==> src/rtl/fetch_unit_pkg.sv <==
// Shared constants for the instruction-fetch slice: widths, reset PC and the
// canonical NOP presented to decode when nothing is buffered.
package fetch_unit_pkg;

    localparam int XLEN_DEFAULT = 32;
    localparam int IMEM_W       = 32;

    localparam logic [XLEN_DEFAULT-1:0] RESET_PC_DEFAULT = 32'h0000_0000;
    localparam logic [IMEM_W-1:0]       INSTR_NOP        = 32'h0000_0013;

endpackage

==> src/rtl/fetch_unit_if.sv <==
// Fetch-stage signal bundle: instruction-memory req/gnt/rvalid bus, execute
// redirect, and the valid/ready hand-off to decode.
interface fetch_unit_if #(
    parameter int XLEN = fetch_unit_pkg::XLEN_DEFAULT
);
    logic                              o_imem_req;
    logic [XLEN-1:0]                   o_imem_addr;
    logic                              i_imem_gnt;
    logic                              i_imem_rvalid;
    logic [fetch_unit_pkg::IMEM_W-1:0] i_imem_rdata;
    logic                              i_redirect;
    logic [XLEN-1:0]                   i_redirect_pc;
    logic                              o_if_valid;
    logic [XLEN-1:0]                   o_if_pc;
    logic [fetch_unit_pkg::IMEM_W-1:0] o_if_instr;
    logic                              i_id_ready;

    modport master (
        output o_imem_req, o_imem_addr, o_if_valid, o_if_pc, o_if_instr,
        input  i_imem_gnt, i_imem_rvalid, i_imem_rdata,
        input  i_redirect, i_redirect_pc, i_id_ready
    );

    modport slave (
        input  o_imem_req, o_imem_addr, o_if_valid, o_if_pc, o_if_instr,
        output i_imem_gnt, i_imem_rvalid, i_imem_rdata,
        output i_redirect, i_redirect_pc, i_id_ready
    );

endinterface

==> src/rtl/fetch_unit_sync_fifo.sv <==
// Synchronous FIFO with single-cycle flush and occupancy count; the head entry
// is read combinationally so the consumer sees it in the cycle it becomes valid.
module fetch_unit_sync_fifo #(
    parameter int WIDTH = 64,
    parameter int DEPTH = 4
) (
    input  logic                   i_clk,
    input  logic                   i_rst,
    input  logic                   i_flush,
    input  logic                   i_push,
    input  logic [WIDTH-1:0]       i_push_data,
    input  logic                   i_pop,
    output logic [WIDTH-1:0]       o_head,
    output logic [$clog2(DEPTH):0] o_count
);

    localparam int AW = $clog2(DEPTH);

    logic [WIDTH-1:0] mem [DEPTH];
    logic [AW-1:0]    wr_ptr;
    logic [AW-1:0]    rd_ptr;
    logic [AW:0]      count;
    logic             do_push;
    logic             do_pop;

    // A pop frees the slot a same-cycle push lands in, so push-while-full is legal.
    assign do_pop  = i_pop && (count != '0);
    assign do_push = i_push && ((count != (AW+1)'(DEPTH)) || do_pop);

    always_ff @(posedge i_clk) begin
        if (i_rst || i_flush) begin
            wr_ptr <= '0;
            rd_ptr <= '0;
            count  <= '0;
        end else begin
            if (do_push) wr_ptr <= wr_ptr + 1'b1;
            if (do_pop)  rd_ptr <= rd_ptr + 1'b1;
            case ({do_push, do_pop})
                2'b10:   count <= count + 1'b1;
                2'b01:   count <= count - 1'b1;
                default: count <= count;
            endcase
        end
    end

    // NOTE: the storage array has no reset; the count alone decides which entries are live.
    always_ff @(posedge i_clk) begin
        if (do_push && !i_flush) mem[wr_ptr] <= i_push_data;
    end

    assign o_head  = mem[rd_ptr];
    assign o_count = count;

endmodule

==> src/rtl/fetch_unit.sv <==
// Instruction-fetch stage: owns the PC, issues credit-limited word fetches,
// buffers responses for decode and drains stale responses after a redirect.
module fetch_unit
    import fetch_unit_pkg::*;
#(
    parameter int              XLEN            = XLEN_DEFAULT,
    parameter logic [XLEN-1:0] RESET_PC        = XLEN'(RESET_PC_DEFAULT),
    parameter int              FIFO_DEPTH      = 4,
    parameter int              MAX_OUTSTANDING = 2
) (
    input logic          i_clk,
    input logic          i_rst,
    fetch_unit_if.master bus
);

    localparam int OW = $clog2(MAX_OUTSTANDING + 1);
    localparam int CW = $clog2(FIFO_DEPTH) + 1;
    localparam int SW = ((OW > CW) ? OW : CW) + 1;
    localparam int EW = XLEN + IMEM_W;

    logic [XLEN-1:0] fetch_pc;
    logic [XLEN-1:0] resp_pc;
    logic [OW-1:0]   outstanding;
    logic [OW-1:0]   discard;
    logic [CW-1:0]   fifo_count;
    logic [EW-1:0]   fifo_head;
    logic [XLEN-1:0] redirect_target;
    logic            credit_ok;
    logic            accept;
    logic            rsp_live;
    logic            fifo_valid;
    logic            push;
    logic            pop;

    // Word-align the target by clearing the two low bits.
    assign redirect_target = bus.i_redirect_pc & ~XLEN'(3);

    // A response with nothing in flight cannot belong to us (e.g. left over from before reset).
    assign rsp_live = bus.i_imem_rvalid && (outstanding != '0);

    // Counting in-flight requests against buffer space means every response has a slot waiting.
    assign credit_ok = (outstanding < OW'(MAX_OUTSTANDING)) &&
                       ((SW'(outstanding) + SW'(fifo_count)) < SW'(FIFO_DEPTH));

    assign bus.o_imem_req  = !i_rst && !bus.i_redirect && credit_ok;
    assign bus.o_imem_addr = fetch_pc;
    assign accept          = bus.o_imem_req && bus.i_imem_gnt;

    assign fifo_valid     = (fifo_count != '0);
    assign bus.o_if_valid = fifo_valid && !bus.i_redirect && !i_rst;
    assign bus.o_if_pc    = fifo_head[EW-1:IMEM_W];
    assign bus.o_if_instr = fifo_valid ? fifo_head[IMEM_W-1:0] : INSTR_NOP;

    assign push = rsp_live && (discard == '0) && !bus.i_redirect;
    assign pop  = bus.o_if_valid && bus.i_id_ready;

    fetch_unit_sync_fifo #(
        .WIDTH (EW),
        .DEPTH (FIFO_DEPTH)
    ) u_fifo (
        .i_clk       (i_clk),
        .i_rst       (i_rst),
        .i_flush     (bus.i_redirect),
        .i_push      (push),
        .i_push_data ({resp_pc, bus.i_imem_rdata}),
        .i_pop       (pop),
        .o_head      (fifo_head),
        .o_count     (fifo_count)
    );

    // NOTE: state registers use non-blocking assignments so every term reads pre-edge values.
    always_ff @(posedge i_clk) begin
        if (i_rst) begin
            fetch_pc    <= RESET_PC;
            resp_pc     <= RESET_PC;
            outstanding <= '0;
            discard     <= '0;
        end else if (bus.i_redirect) begin
            fetch_pc    <= redirect_target;
            resp_pc     <= redirect_target;
            outstanding <= outstanding - OW'(rsp_live);
            // Everything still in flight belongs to an abandoned stream, whether or not
            // an earlier redirect had already marked it, so the drain count is exact.
            discard     <= outstanding - OW'(rsp_live);
        end else begin
            if (accept) fetch_pc <= fetch_pc + XLEN'(4);
            outstanding <= outstanding + OW'(accept) - OW'(rsp_live);
            if (rsp_live) begin
                if (discard != '0) discard <= discard - 1'b1;
                else               resp_pc <= resp_pc + XLEN'(4);
            end
        end
    end

endmodule
==> src/flat_wrapper.sv <==
// flat-port wrapper written by rule: the top's interface ports become plain ports
module fetch_unit_flat import fetch_unit_pkg::*;
#(
    parameter int              XLEN            = XLEN_DEFAULT,
    parameter logic [XLEN-1:0] RESET_PC        = XLEN'(RESET_PC_DEFAULT),
    parameter int              FIFO_DEPTH      = 4,
    parameter int              MAX_OUTSTANDING = 2
)
  (i_clk, i_rst, bus_o_imem_req, bus_o_imem_addr, bus_o_if_valid, bus_o_if_pc, bus_o_if_instr, bus_i_imem_gnt, bus_i_imem_rvalid, bus_i_imem_rdata, bus_i_redirect, bus_i_redirect_pc, bus_i_id_ready);
  fetch_unit_if #(.XLEN(XLEN)) bus_i ();
  input logic i_clk;
  input logic i_rst;
  output wire logic [$bits(bus_i.o_imem_req)-1:0] bus_o_imem_req;
  output wire logic [$bits(bus_i.o_imem_addr)-1:0] bus_o_imem_addr;
  output wire logic [$bits(bus_i.o_if_valid)-1:0] bus_o_if_valid;
  output wire logic [$bits(bus_i.o_if_pc)-1:0] bus_o_if_pc;
  output wire logic [$bits(bus_i.o_if_instr)-1:0] bus_o_if_instr;
  input wire logic [$bits(bus_i.i_imem_gnt)-1:0] bus_i_imem_gnt;
  input wire logic [$bits(bus_i.i_imem_rvalid)-1:0] bus_i_imem_rvalid;
  input wire logic [$bits(bus_i.i_imem_rdata)-1:0] bus_i_imem_rdata;
  input wire logic [$bits(bus_i.i_redirect)-1:0] bus_i_redirect;
  input wire logic [$bits(bus_i.i_redirect_pc)-1:0] bus_i_redirect_pc;
  input wire logic [$bits(bus_i.i_id_ready)-1:0] bus_i_id_ready;
  assign bus_o_imem_req = bus_i.o_imem_req;
  assign bus_o_imem_addr = bus_i.o_imem_addr;
  assign bus_o_if_valid = bus_i.o_if_valid;
  assign bus_o_if_pc = bus_i.o_if_pc;
  assign bus_o_if_instr = bus_i.o_if_instr;
  assign bus_i.i_imem_gnt = bus_i_imem_gnt;
  assign bus_i.i_imem_rvalid = bus_i_imem_rvalid;
  assign bus_i.i_imem_rdata = bus_i_imem_rdata;
  assign bus_i.i_redirect = bus_i_redirect;
  assign bus_i.i_redirect_pc = bus_i_redirect_pc;
  assign bus_i.i_id_ready = bus_i_id_ready;
  fetch_unit #(.XLEN(XLEN), .RESET_PC(RESET_PC), .FIFO_DEPTH(FIFO_DEPTH), .MAX_OUTSTANDING(MAX_OUTSTANDING)) u_core (.i_clk(i_clk), .i_rst(i_rst), .bus(bus_i));
endmodule
==> config.mk <==
export PLATFORM = ihp-sg13g2
export DESIGN_NAME = fetch_unit_flat
export DESIGN_NICKNAME = d
export VERILOG_FILES = /design/src/rtl/fetch_unit_pkg.sv /design/src/rtl/fetch_unit_if.sv /design/src/rtl/fetch_unit_sync_fifo.sv /design/src/rtl/fetch_unit.sv /design/src/flat_wrapper.sv
export SDC_FILE = /design/constraint.sdc
export NUM_CORES = 1
export LEC_CHECK = 0
export BUFFER_PORTS_ARGS = -buffer_cell sg13g2_buf_2
export CORE_ASPECT_RATIO = 0.5
export CORE_MARGIN = 20
export CORE_UTILIZATION = 40
export CTS_CLUSTER_DIAMETER = 150
export DETAILED_ROUTE_END_ITERATION = 7
export SYNTH_ARGS = -nofsm -noshare
export SYNTH_HDL_FRONTEND = slang
export SYNTH_HIERARCHICAL = 1
export SYNTH_SLANG_ARGS = --single-unit
==> constraint.sdc <==
create_clock -name i_clk -period 6.5 [get_ports i_clk]
set_clock_uncertainty 0.1 [all_clocks]
set_input_delay 1.3 -clock i_clk [delete_from_list [all_inputs] [get_ports i_clk]]
set_output_delay 1.3 -clock i_clk [all_outputs]
set_load 0.05 [all_outputs]
==> flow_metrics.py, run 1 <==
metrics = {
    "outcome": {
        "status": "finished clean",
    },
    "pwr": {
        "power.switching_uw": 827,
        "sequentialPowerShare_pct": 56.6,
        "p_comb_share_pct": 5.9,
        "swShare_pct": 16.1,
        "power_density_mw_per_mm2": 148,
        "clkPwrFrac_pct": 37.5,
        "ir_drop_v": 0.00344,
        "p_int_mw": 4.30,
        "p_leak_nw": 2450,
    },
    "global_routing": {
        "antenna_found_initial": 0,
        "grt-busiest-layer": "Metal2",
        "grt_pass1_wl_um": 76800,
        "grt_pass1_vias": 10600,
        "grt_max_degree": 9,
        "grt-ovfl-total": 0,
        "metal3_usage_pct": 10.7,
        "grtUsageTotal_pct": 6.75,
        "metal2_usage_pct": 17.1,
        "grtUsagemetal4_pct": 0,
    },
    "timing": {
        "period_share_pct": 57.5,
        "finalSetupViolCount": 0,
        "drv_fanout": 0,
        "fin_tns_setup_ns": 0,
        "worst_pin_slew_ns": 0.865,
        "maxSlewViolCount": 0,
        "hold_viol": 0,
        "fin_crit_ns": 3.74,
        "rsz0062_at_grt": "no",
        "fmax_ghz": 0.268,
        "slew_headroom_pct": 65.5,
    },
    "placed_design": {
        "port_buffers": 163,
        "placed_cell_area_mm2": 0.0320,
        "dp_hpwl_um": 38500,
        "gp_congestion": 0.473,
    },
    "floorplanning": {
        "core_mm2": 0.0703,
        "die_width_um": 420,
        "row_count": 49,
        "n_tap_cell": 0,
        "start_util_pct": 41.1,
        "die_h_um": 230,
        "ios": 168,
        "dieArea_mm2": 0.0966,
    },
    "flow_run": {
        "maxCapViolations": 0,
    },
    "synthesis": {
        "yosys.area_share.xor_xnor_pct": 2.61,
        "seq_area_frac_synth_pct": 55.8,
        "synth.area.top_cells": "dfrbpq_1 56%, mux2_1 16%, mux4_1 8.4%, a21oi_1 2.0%, xor2_1 2.0%",
        "ys_ff_latch": 329,
        "synth-simple-area-share_pct": 7.88,
        "yosysWarnings": 5,
        "post-synth-top-area-cell": "dfrbpq_1",
        "syn_area_mm2": 0.0289,
        "synth_compound_area_share_pct": 3.47,
        "synth.top_cell.area_share_pct": 55.8,
        "synth_comb_area_leader": "multiplexers",
        "netlist_instances": 1152,
        "syn_avg_cell_area_um2": 25.1,
        "synthMuxAreaShare_pct": 24.7,
        "synth_cell_types": 35,
    },
    "setup_path": {
        "endpoint": "bus_o_if_pc[14]",
        "cp-start-kind": "flip-flop",
        "cp_data_arrival_time_ns": 2.34,
        "end_kind": "output pin",
        "r2r-end": "u_core/u_fifo/mem[0][27]",
        "cp_max_fo": 8,
        "rr_startpoint": "u_core/u_fifo/o_count[2]",
        "r2r_slack_ns": 3.47,
        "required_ns": 5.10,
        "reg2reg_depth": 10,
        "critPathKind": "reg2out",
    },
    "clock_tree": {
        "root_buffer": "buf_16",
        "cts.reportedPaths.clkPinSlew_ns": 0.02,
        "postCtsSetupRepairBufs": 0,
        "cts_resized": 0,
        "clk_path_buf_depth": 3,
        "insertion_delay_ns": 0.27,
        "cts_tree": "built",
        "htreeDepth": 3,
        "cts_hold_buf": 0,
        "cts_buffers": 51,
        "cts_sinks": 329,
    },
    "detailed_routing": {
        "firstDrtPassIters": 4,
        "drtIter0Drc": 342,
        "via_per_inst": 5.72,
        "wl_um": 50700,
        "vias": 9835,
        "wl_per_cell_um": 29.5,
        "ant_nets": 0,
        "drc_errors": 0,
    },
    "layout": {
        "drive_gt1_share_pct": 13.2,
        "final_nets": 1784,
        "num_antenna_cells": 0,
        "fin_area_mm2": 0.0347,
        "area_growth_pct": 20.1,
    },
    "min_path": {
        "hold_path_class": "reg2reg",
    },
}
[state kept, by name (all words and copies together) (netlist names), named ones only]
signal,cells
u_core/bus.o_imem_addr,30
u_core/discard,2
u_core/outstanding,2
u_core/resp_pc,30
u_core/u_fifo/mem,256
u_core/u_fifo/o_count,3
u_core/u_fifo/rd_ptr,2
u_core/u_fifo/wr_ptr,2
[kinds of logic after synthesis]
logic type             Yosys count
other                            3
AND/OR/NAND/NOR                230
XOR/XNOR                        52
buffers and inverters          107
multiplexers                   323
flip-flops                     329
AO/OA/AOI/OAI                  108
[per-layer routing]
layer   wire, um  part of all wire (%)  vias to the layer above
Metal1         -                     -                     5326
Metal2     28800                    57                     4400
Metal3     21400                    42                      109
Metal4       498                  0.98                        0
Metal5         0                     0                        -
[synth_stat cells]
cell type / instances
buf_4: 4
nor4_2: 4
buf_2: 13
inv_1: 16
xnor2_1: 12
o21ai_1: 37
a21o_1: 4
nor2_1: 24
nor4_1: 8
and4_1: 10
mux2_1: 259
or2_1: 12
a21oi_1: 64
nor2b_1: 33
tiehi: 2
or4_1: 5
xor2_1: 40
mux4_1: 64
nand2_1: 12
and2_1: 22
buf_16: 12
nor2_2: 1
nand2b_1: 4
nor3_1: 21
tielo: 1
nand3_1: 27
dfrbpq_1: 329
a21oi_2: 1
buf_8: 19
buf_1: 43
or3_1: 1
a22oi_1: 2
and3_1: 7
nand4_1: 36
nand3b_1: 3
[power by group through the flow]
stage / registers [mW] / clock network (mW) / logic, mW
after floorplan: 2.93 / 0 / 0.204
after global placement: 2.92 / 0 / 0.300
after detailed placement: 2.93 / 0 / 0.301
after CTS: 2.90 / 1.95 / 0.303
after global routing: 2.91 / 2.02 / 0.327
final: 2.90 / 1.92 / 0.302
[stage by stage]
stage	hold slack (ns)	worst slack [ns]	util [%]	std cells	total power, mW
2_1_floorplan	0.199	3.17	-	1488	3.13
3_3_place_gp	0.208	2.54	45.6	1661	3.22
3_5_place_dp	0.210	2.48	45.6	1661	3.23
4_1_cts	0.217	2.63	49.3	1720	5.15
5_1_grt	0.222	2.51	49.3	1720	5.25
6_report	0.214	2.76	49.3	1720	5.13
[worst max-delay path, cell delays in order, from the launching register on]
cell	delay, ns
dfrbpq_1	0.32
buf_1	0.32
buf_1	0.43
buf_1	0.44
mux4_1	0.38
buf_2	0.17
[how the worst min path moves through the flow]
| stage | startpoint | endpoint | slack, ns | cells after the start |
|---|---|---|---|---|
| 2_1_floorplan | u_core/u_fifo/mem[2][10] | u_core/u_fifo/mem[2][10] | 0.20 | 1 |
| 3_3_place_gp | u_core/u_fifo/mem[2][30] | u_core/u_fifo/mem[2][30] | 0.21 | 1 |
| 3_5_place_dp | u_core/u_fifo/mem[0][60] | u_core/u_fifo/mem[0][60] | 0.21 | 1 |
| 4_1_cts | u_core/u_fifo/mem[2][48] | u_core/u_fifo/mem[2][48] | 0.22 | 1 |
| 5_1_grt | u_core/u_fifo/mem[3][8] | u_core/u_fifo/mem[3][8] | 0.22 | 1 |
| 6_report | u_core/u_fifo/mem[3][22] | u_core/u_fifo/mem[3][22] | 0.21 | 1 |
[layout make-up]
type                            count  area, um2
Clock inverter                      1       5.44
Clock buffer                       58       2630
Tie cell                          339       2460
Multi-Input combinational cell    713      11200
Sequential cell                   329      16100
Inverter                           16       87.1
Timing Repair Buffer              264       2210
Fill cell                        3794      35600
[layout by cell type (no fill, tap or decap)]
cell type,count
nor2b_1,33
buf_1,101
dfrbpq_1,329
nand4_1,36
nor4_2,4
nor2_2,1
inv_1,17
or4_1,5
nand3b_1,3
nand3_1,27
buf_16,58
and2_1,22
xnor2_1,12
mux4_1,64
or3_1,1
o21ai_1,37
tielo,10
a21oi_1,64
nor3_1,21
nand2_1,12
tiehi,329
nand2b_1,4
mux2_1,259
nor4_1,8
xor2_1,40
a21o_1,4
a22oi_1,2
and3_1,7
or2_1,12
nor2_1,24
a21oi_2,1
buf_2,163
and4_1,10
No activity file was read; power rests on OpenSTA's default activity.
==> run 2: changes to the inputs <==
==> constraint.sdc (replaced) <==
create_clock -name i_clk -period 3.15 [get_ports i_clk]
set_clock_uncertainty 0.1 [all_clocks]
set_input_delay 0.63 -clock i_clk [delete_from_list [all_inputs] [get_ports i_clk]]
set_output_delay 0.63 -clock i_clk [all_outputs]
set_load 0.05 [all_outputs]
==> run 2 against run 1 <==
Compared with the run above:
- power increased by 110%
- register-to-register slack got worse by 2.5 ns
- critical path depth down 1
- combinational power increased by 110%
- global-route usage up 0.077 points
- sequential power is 110% higher
- final area up 0.38%
- non-clock buffer count up 13
- flip-flop and latch count unchanged
- clock-buffer cell count stayed put
- worst hold slack is essentially flat
==> flow_metrics.py, run 2 (synthesis results as in run 1) <==
metrics = {
    "outcome": {
        "status": "finished clean",
    },
    "detailed_routing": {
        "drc_errors": 0,
        "drtIter0Drc": 289,
        "wl_metal4_um": 323,
        "wl_metal2_um": 29300,
        "wl_um": 51300,
        "via_per_inst": 5.65,
        "firstDrtPassIters": 4,
        "wl_per_cell_um": 29.6,
        "routed-wl-metal3_um": 21800,
        "vias": 9799,
        "ant_nets": 0,
    },
    "global_routing": {
        "grt-ovfl-total": 0,
        "antenna_found_initial": 0,
        "grt_pass1_vias": 10700,
        "grt_pass1_wl_um": 77100,
        "grtUsageTotal_pct": 6.83,
        "grt_max_degree": 9,
    },
    "pwr": {
        "power.switching_mw": 1.73,
        "clkPwrFrac_pct": 37.6,
        "ir_drop_v": 0.00302,
        "swShare_pct": 16.3,
        "power_density_mw_per_mm2": 304,
        "p_int_mw": 8.87,
        "p_leak_nw": 2450,
        "sequentialPowerShare_pct": 56.6,
        "p_comb_share_pct": 5.9,
    },
    "min_path": {
        "hold_path_class": "reg2reg",
    },
    "layout": {
        "drive_gt1_share_pct": 13.9,
        "multi_input_area_mm2": 0.0112,
        "num_antenna_cells": 0,
        "final_nets": 1797,
        "seq_area_mm2": 0.0161,
        "layout.cells.most_common_list": "329 x dfrbpq_1, 329 x tiehi, 259 x mux2_1, 175 x buf_2, 100 x buf_1",
        "largest-register": "u_core/u_fifo/mem",
        "area_growth_pct": 20.6,
        "largest_register_ffs": 256,
        "fillers": 3804,
        "final_util_pct": 49.5,
    },
    "timing": {
        "fin_crit_ns": 2.42,
        "maxSlewViolCount": 0,
        "rsz0062_at_grt": "no",
        "fmax_ghz": 0.414,
        "fin_hold_ws_ns": 0.214,
        "worst_pin_slew_ns": 0.571,
        "slew_headroom_pct": 77.2,
        "fin_tns_setup_ns": 0,
        "finalSetupViolCount": 0,
        "hold_viol": 0,
        "drv_fanout": 0,
        "setup_slack_ns": 0.733,
        "period_share_pct": 76.7,
    },
    "floorplanning": {
        "n_tap_cell": 0,
        "dieArea_mm2": 0.0966,
        "die_h_um": 230,
        "core_mm2": 0.0703,
        "die_width_um": 420,
        "ios": 168,
        "start_util_pct": 41.1,
        "row_count": 49,
    },
    "clock_tree": {
        "htreeDepth": 3,
        "insertion_delay_ns": 0.28,
        "cts_sinks": 329,
        "cts_buffers": 51,
        "cts_resized": 0,
        "cts.reportedPaths.clkPinSlew_ns": 0.02,
        "cts_hold_buf": 0,
        "root_buffer": "buf_16",
        "clk_path_buf_depth": 3,
        "postCtsSetupRepairBufs": 0,
        "cts_tree": "built",
    },
    "placed_design": {
        "port_buffers": 163,
        "dp_slack_ns": 0.492,
        "gp_congestion": 0.474,
        "dp_hpwl_um": 39000,
    },
    "setup_path": {
        "cp_data_arrival_time_ns": 1.69,
        "r2r_slack_ns": 0.98,
        "end_kind": "output pin",
        "critPathKind": "reg2out",
        "required_ns": 2.42,
        "cp_max_fo": 8,
        "cp-start-kind": "flip-flop",
    },
    "flow_run": {
        "maxCapViolations": 0,
    },
}
## run 2: cell count changes in the layout (fill, tap and decap cells not counted), sizes merged
cell,delta
buf,+13
## run 2: final timing paths
path,from,endpoint,depth (start not counted)
max,flip-flop,bus_o_if_pc[16],4
min,u_core/u_fifo/mem[3][19],u_core/u_fifo/mem[3][19],1
max reg2reg,u_core/outstanding[1],u_core/u_fifo/mem[0][2],9
min reg2reg,u_core/u_fifo/mem[3][19],u_core/u_fifo/mem[3][19],1
## run 2: stage by stage
stage                     instances  power, mW  instance area, um2
after floorplan                1488       6.47               31300
after global placement         1674       6.65               32200
after detailed placement       1674       6.66               32200
after CTS                      1733       10.7               34800
after global routing           1733       10.9               34800
final                          1733       10.6               34800
## run 2: cell type report
| class | count | share of cell area, % |
|---|---|---|
| clock inverters | 1 | 0.0156 |
| flip-flops and latches | 329 | 46.3 |
| multi-input cells | 713 | 32.1 |
| tie cells | 339 | 7.07 |
| repair buffers | 277 | 6.73 |
| inverters | 16 | 0.250 |
| clock buffers | 58 | 7.56 |
## run 2: layer usage
layer / vias up / track usage (%) / share of wire (%)
Metal1: 5355 / - / -
Metal2: 4377 / 17.2 / 57
Metal3: 67 / 10.8 / 42
Metal4: 0 / 0 / 0.63
Metal5: - / 0 / 0
## run 2: power by group through the flow
stage | Sequential (mW) | Combinational, mW | Clock [mW]
after floorplan | 6.05 | 0.420 | 0
after global placement | 6.03 | 0.619 | 0
after detailed placement | 6.04 | 0.620 | 0
after CTS | 5.99 | 0.624 | 4.04
after global routing | 6.01 | 0.673 | 4.18
final | 5.99 | 0.621 | 3.98
## run 2: critical path, cell delays in order (launching register included)
cell      delay (ns)
dfrbpq_1        0.31
buf_2           0.24
buf_1           0.36
mux4_1          0.34
buf_2           0.15
